[src/rtl/audio_regs_gen2.sv]
// Second-generation control/status register file for the TDM/packet audio path:
// RX/TX control, payload capture, saturating counters, W1C status, gain shadow/commit and irq.
module audio_regs_gen2 #(
    parameter int NCH = 4,
    parameter int PW  = 256,
    parameter int CW  = 16,
    parameter int AW  = 10
) (
    input  logic              clk,
    input  logic              rst,
    input  logic              val,
    input  logic [AW-1:0]     addr,
    input  logic              write,
    input  logic [31:0]       wdata,
    output logic [31:0]       rdata,
    output logic              ready,
    output logic              rx_en,
    output logic [7:0]        rx_clk_mask,
    output logic [7:0]        rx_clk_patt,
    input  logic              rx_sample,
    input  logic              rx_valid,
    input  logic [PW-1:0]     rx_pdata,
    output logic              tx_en,
    input  logic              tx_retrans_incr,
    input  logic              tx_drop_incr,
    output logic              tx_valid,
    output logic [PW-1:0]     tx_pdata,
    output logic [8*NCH-1:0]  gain,
    output logic [8*NCH-1:0]  bal,
    output logic              sel,
    output logic              irq
);

    localparam int NW = PW / 32;
    localparam logic [CW-1:0] CMAX = '1;

    localparam logic [AW-1:0] A_RX_CTRL = AW'('h000);
    localparam logic [AW-1:0] A_STAT    = AW'('h004);
    localparam logic [AW-1:0] A_RX_SCNT = AW'('h008);
    localparam logic [AW-1:0] A_IRQ_EN  = AW'('h00C);
    localparam logic [AW-1:0] A_RX_PD   = AW'('h010);
    localparam logic [AW-1:0] A_TX_CTRL = AW'('h100);
    localparam logic [AW-1:0] A_TX_CNT  = AW'('h104);
    localparam logic [AW-1:0] A_TX_GO   = AW'('h108);
    localparam logic [AW-1:0] A_TX_PD   = AW'('h110);
    localparam logic [AW-1:0] A_GAIN    = AW'('h200);
    localparam logic [AW-1:0] A_COMMIT  = AW'('h2FC);
    localparam logic [AW-1:0] A_SEL     = AW'('h300);

    // Bus handshake: every cycle with val=1 is one access; the following cycle
    // ready=1 and rdata carries the read value (or the write data echo). val=0 gives ready=0, rdata=0.

    logic [AW-1:0]    a;
    logic             unused_addr_lsb;
    logic [3:0]       stat;
    logic [3:0]       irq_en;
    logic [CW-1:0]    scnt;
    logic [CW-1:0]    retr;
    logic [CW-1:0]    drop;
    logic [PW-1:0]    cap;
    logic [8*NCH-1:0] gain_sh;
    logic [8*NCH-1:0] bal_sh;
    logic             dirty;
    logic [31:0]      rd_val;

    assign a = {addr[AW-1:2], 2'b00};
    assign unused_addr_lsb = ^addr[1:0];

    logic wr, wr_rxctrl, wr_stat, wr_scnt, wr_irqen, wr_txctrl, wr_txcnt, wr_txgo;
    logic wr_commit, wr_sel, wr_gsh;

    assign wr        = val & write;
    assign wr_rxctrl = wr && (a == A_RX_CTRL);
    assign wr_stat   = wr && (a == A_STAT);
    assign wr_scnt   = wr && (a == A_RX_SCNT);
    assign wr_irqen  = wr && (a == A_IRQ_EN);
    assign wr_txctrl = wr && (a == A_TX_CTRL);
    assign wr_txcnt  = wr && (a == A_TX_CNT);
    assign wr_txgo   = wr && (a == A_TX_GO);
    assign wr_commit = wr && (a == A_COMMIT);
    assign wr_sel    = wr && (a == A_SEL);

    always_comb begin
        wr_gsh = 1'b0;
        for (int c = 0; c < NCH; c++) begin
            if (wr && (a == A_GAIN + AW'(4 * c))) wr_gsh = 1'b1;
        end
    end

    // Event qualification: capture only while enabled, hold the buffer while unread.
    logic samp_inc, cap_load, cap_ovf, samp_sat, tx_sat;
    logic [3:0] stat_set, stat_clr;

    assign samp_inc = rx_sample & rx_en;
    assign cap_load = rx_valid & rx_en & ~stat[0];
    assign cap_ovf  = rx_valid & rx_en & stat[0];
    assign samp_sat = samp_inc && (scnt == CMAX);
    assign tx_sat   = (tx_retrans_incr && (retr == CMAX)) || (tx_drop_incr && (drop == CMAX));
    assign stat_set = {tx_sat, samp_sat, cap_ovf, cap_load};
    assign stat_clr = wr_stat ? wdata[3:0] : 4'd0;

    always_comb begin
        rd_val = 32'hBADACE55;
        if (a == A_RX_CTRL) rd_val = {rx_en, 15'd0, rx_clk_mask, rx_clk_patt};
        if (a == A_STAT)    rd_val = {28'd0, stat};
        if (a == A_RX_SCNT) rd_val = 32'(scnt);
        if (a == A_IRQ_EN)  rd_val = {28'd0, irq_en};
        if (a == A_TX_CTRL) rd_val = {tx_en, 31'd0};
        if (a == A_TX_CNT)  rd_val = {16'(retr), 16'(drop)};
        if (a == A_TX_GO)   rd_val = 32'd0;
        if (a == A_COMMIT)  rd_val = {31'd0, dirty};
        if (a == A_SEL)     rd_val = {31'd0, sel};
        for (int k = 0; k < NW; k++) begin
            if (a == A_RX_PD + AW'(4 * k)) rd_val = cap[32*k +: 32];
            if (a == A_TX_PD + AW'(4 * k)) rd_val = tx_pdata[32*k +: 32];
        end
        for (int c = 0; c < NCH; c++) begin
            if (a == A_GAIN + AW'(4 * c)) rd_val = {16'd0, bal_sh[8*c +: 8], gain_sh[8*c +: 8]};
        end
    end

    always_ff @(posedge clk) begin
        if (rst) begin
            ready       <= 1'b0;
            rdata       <= 32'd0;
            rx_en       <= 1'b0;
            rx_clk_mask <= 8'd0;
            rx_clk_patt <= 8'd0;
            stat        <= 4'd0;
            irq_en      <= 4'd0;
            scnt        <= '0;
            retr        <= '0;
            drop        <= '0;
            cap         <= '0;
            tx_en       <= 1'b0;
            tx_valid    <= 1'b0;
            tx_pdata    <= '0;
            gain_sh     <= '0;
            bal_sh      <= '0;
            gain        <= '0;
            bal         <= '0;
            dirty       <= 1'b0;
            sel         <= 1'b0;
            irq         <= 1'b0;
        end else begin
            ready <= val;
            rdata <= val ? (write ? wdata : rd_val) : 32'd0;

            if (wr_rxctrl) begin
                rx_en       <= wdata[31];
                rx_clk_mask <= wdata[15:8];
                rx_clk_patt <= wdata[7:0];
            end
            // A set event on the same edge as a W1C wins.
            stat <= (stat & ~stat_clr) | stat_set;
            if (wr_irqen) irq_en <= wdata[3:0];
            if (cap_load) cap <= rx_pdata;

            // Counter writes take priority over a coincident increment.
            if (wr_scnt) scnt <= wdata[CW-1:0];
            else if (samp_inc && (scnt != CMAX)) scnt <= scnt + CW'(1);

            if (wr_txcnt) begin
                retr <= wdata[16 +: CW];
                drop <= wdata[CW-1:0];
            end else begin
                if (tx_retrans_incr && (retr != CMAX)) retr <= retr + CW'(1);
                if (tx_drop_incr && (drop != CMAX)) drop <= drop + CW'(1);
            end

            if (wr_txctrl) tx_en <= wdata[31];
            tx_valid <= wr_txgo & wdata[0] & tx_en;
            for (int k = 0; k < NW; k++) begin
                if (wr && (a == A_TX_PD + AW'(4 * k))) tx_pdata[32*k +: 32] <= wdata;
            end

            for (int c = 0; c < NCH; c++) begin
                if (wr && (a == A_GAIN + AW'(4 * c))) begin
                    gain_sh[8*c +: 8] <= wdata[7:0];
                    bal_sh[8*c +: 8]  <= wdata[15:8];
                end
            end
            // Commit publishes all shadows atomically.
            if (wr_gsh) begin
                dirty <= 1'b1;
            end else if (wr_commit && wdata[0]) begin
                gain  <= gain_sh;
                bal   <= bal_sh;
                dirty <= 1'b0;
            end

            if (wr_sel) sel <= wdata[0];
            irq <= |(stat & irq_en);
        end
    end

endmodule

[config.mk]
export PLATFORM = ihp-sg13g2
export DESIGN_NAME = audio_regs_gen2
export DESIGN_NICKNAME = d
export VERILOG_FILES = /design/src/rtl/audio_regs_gen2.sv
export SDC_FILE = /design/constraint.sdc
export NUM_CORES = 2
export LEC_CHECK = 0
export BUFFER_PORTS_ARGS = -buffer_cell sg13g2_buf_4
export CAP_MARGIN = 20
export CELL_PAD_IN_SITES_DETAIL_PLACEMENT = 1
export CELL_PAD_IN_SITES_GLOBAL_PLACEMENT = 2
export CORE_UTILIZATION = 37
export DETAILED_ROUTE_END_ITERATION = 12
export GPL_TIMING_DRIVEN = 0
export PLACE_DENSITY_LB_ADDON = 0.2
export SLEW_MARGIN = 20
export SYNTH_ARGS = -nofsm -noshare
export SYNTH_HDL_FRONTEND = slang
export SYNTH_SLANG_ARGS = --single-unit
[constraint.sdc]
create_clock -name clk -period 1.82 [get_ports clk]
set_input_delay 0.273 -clock clk [delete_from_list [all_inputs] [get_ports clk]]
set_output_delay 0.273 -clock clk [all_outputs]
set_load 0.005 [all_outputs]
==> summary.md <==
| Metric | Value |
|---|---|
| Port Buffer Count | `~650` |
| Initial antenna violation count | `1` |
| Clock Path Buffers | `3` |
| Worst-Skew Late Latency | `370 ps` |
| MaxCap Viol Count | `0` |
| TritonCTS clock tree | `built` |
| Vias per cell | `6.49` |
| First-pass GRT wire length | `454000 µm` |
| Total number of vias | `between 40000 and 50000` |
| Crit-path cells | `buf_4 -> buf_8 -> buf_8 -> nor4_2 -> buf_4 -> nand2_1 -> buf_2 -> buf_8 -> buf_16 -> o21ai_1 -> o21ai_1 -> a221oi_1 -> nor4_2` |
| Final Routed Wirelength | `354000 µm` |
| Setup crit end kind | `flip-flop` |
| Pwr Density | `392 nW/µm²` |
| DR WL Metal4 | `about 37000 µm` |
| Most frequent cells in the layout | `nand2_1, a21oi_1, tiehi` |
| Setup ws final | `-300 ps` |
| Footprint of the multi-input gates | `approximately 29000 µm²` |
| DRC Markers | `0` |
| Seq cells post-synth | `751` |
| Pins Over Slew Limit | `0` |
| CTS Buf Count | `111` |
| DR iter-0 viols | `~4900` |
| Nets | `7131` |
| Dominant synthesized flop cell | `dfrbpq_1` |
| Worst Path Arrival | `2330 ps` |
| Maximum fanout along the worst path | `8` |
| Fillers | `12900` |
| Clk_skew | `11.7 ps` |
| Most common library cell in the layout ignoring fill and taps | `nand2_1` |
| Worst-Margin Slew | `700 ps` |
| ANT nets after route | `0` |
| Metal2 WL | `154000 µm` |
| Slew headroom | `between 70% and 80%` |
| Yosys cell types | `39` |
| Slowest cell on crit path | `a221oi_1` |
| Post-synthesis sequential area ratio | `51.9%` |
| Yosys warning count | `1` |
| Hold path start | `rx_pdata[47]` |
| Largest net degree at the start of global routing | `17` |
| Hold Path Class | `in2reg` |
| Final min period | `~2100 ps` |
| RR Startpoint | `bal_sh[18]$_SDFFE_PP0P_` |
| Fraction of the cycle the final worst path needs | `116%` |
| CP startpoint kind | `input port` |
| Register area | `36800 µm²` |
| DR WL/cell | `between 50 and 60 µm` |
| Worst Setup SP | `addr[8]` |
| Total global-route track usage | `19.8%` |
| Outcome | `finished with violations` |
| Clock slew at reported path FFs | `30 ps` |
| IO Count | `between 600 and 700` |
| Vias in the first global route | `roughly 42000` |
| Setup repair after global routing missed its margin | `yes` |
| Hold Fails Final Rpt | `0` |
| Type of the worst setup path | `in2reg` |
| Critical path required time | `2030 ps` |
| Peak supply drop | `0.0154 V` |
| Place WS | `-1800 ps` |
| DP Wirelength | `~290000 µm` |
| WL Metal3 | `approximately 160000 µm` |
| Core area | `190000 µm²` |
| Share of cells above drive strength 1 | `between 10% and 20%` |
| # Taps | `0` |
| Synthesized area per cell | `between 15 and 20 µm²` |
| Lkg Pwr | `between 5000 and 6000 nW` |
| Root Buffer | `buf_16` |
| CP max stage delay | `640 ps` |
| Failing checks | `max-fanout violations, negative setup slack` |
| Mapped Area | `71000 µm²` |
| Die width | `473 µm` |
| Count of clock tree sinks | `751` |
| Final Setup Violations | `177` |
| Starting Density | `37.3%` |
| Gp weighted congestion | `0.585` |
| Fin util | `52.8%` |
| Row Count | `~120` |
| Full die area | `224000 µm²` |
| H-tree level count | `4` |
| F_max | `0.472 GHz` |
| Most used cell, CP | `buf_8` |
| Global route total overflow | `0` |
| Max-fanout violation count | `2` |
| Die Y | `around 470 µm` |
| Syn-to-layout area delta | `41.3%` |
| DRT Pass-1 Iters | `7` |
| Mapped Cells | `approximately 4600` |
metal layers:
metal   GRT usage (%)  vias to the layer above  share of wire, %
Metal5          0.780                        -               1.8
Metal4           3.85                      299                10
Metal3           32.3                     2848                44
Metal2           43.3                    21400                43
Metal1              -                    19800                 -
final timing paths:
| path | to | slack (ps) | depth (start not counted) |
|---|---|---|---|
| setup reg to reg | rdata[10]$_SDFF_PP0_ | -80 | 8 |
| hold / removal | cap[47]$_SDFFE_PP0P_ | 90 | 3 |
| hold reg to reg | bal[24]$_SDFFE_PP0P_ | 290 | 2 |
| setup / recovery | rdata[14]$_SDFF_PP0_ | -300 | 13 |
sequential cells by signal, indices dropped and copies added, names as in the netlist, 4 cells and up:
name / flops
bal: 32
bal_sh: 32
cap: 256
drop: 16
gain: 32
gain_sh: 32
irq_en: 4
rdata: 32
retr: 16
rx_clk_mask: 8
rx_clk_patt: 8
scnt: 16
stat: 4
tx_pdata: 256
area by class of cell:
class | instances | area share, %
Sequential cell | 751 | 36.7
Multi-Input combinational cell | 3241 | 28.6
Timing Repair Buffer | 1343 | 17.9
Tie cell | 751 | 5.44
Buffer | 489 | 5.43
Clock buffer | 113 | 5.11
Inverter | 137 | 0.760
Antenna cell | 5 | 0.0271
Clock inverter | 1 | 0.00543
timing repair:
action | in CTS | in global routing
resized for setup | 304 | 123
cloned | 0 | 0
pin swaps | 49 | 67
endpoints found under the setup margin | 466 | 276
hold endpoints to repair | 124 | 74
hold buffers | 124 | 74
setup buffers | 65 | 82
through the flow:
step           total power [W]  std cells  setup TNS [ps]  hold WS, ps  area (µm²)
4_1_cts                 0.0389       6690            -479       0.0464       97700
2_1_floorplan           0.0233       5380               0          275       76400
6_report                0.0393       6831           -9750         93.9      100000
3_5_place_dp            0.0245       6392         -350340          291       88400
3_3_place_gp            0.0243       6025          -55350          286       85800
5_1_grt                 0.0398       6826           -1060        -3.69      100000
worst max-delay path: cells and delay by family:
family | cells | cell delay [ps]
buf+inv | 7 | 660
compound gates | 3 | 970
simple gates | 3 | 410
power by group:
| part | internal [W] | switching [W] |
|---|---|---|
| clock | 0.00902 | 0.00543 |
| combinational | 0.000952 | 0.00147 |
| sequential | 0.0224 | 0.0000155 |
| total | 0.0324 | 0.00691 |
Yosys cell counts, drive strengths merged (24+ instances only):
cell    count  area, µm²
nand3      59        535
and2       31        281
a221oi     59        856
buf       500       4920
dfrbpq    751      36800
inv       137        751
nand2b     24        218
xnor2      30        435
a21o       28        356
nor2      146       1090
nor4       38        512
a21oi     806       7330
o21ai     190       1720
nor3       68        704
nand2    1455      10700
a22oi     159       1720
nand4      48        523
cells by family after synthesis:
family                    Yosys count  share of synthesized area, %
AOI/OAI and AO/OA                1242                          16.9
xor gates and xnor gates           39                         0.798
buffers and inverters             637                          8.00
DFF                               751                          51.9
muxes                              23                         0.869
other                               1                        0.0102
and+or+nand+nor                  1937                          21.6
Note: power is estimated with default switching activity, not from simulation.
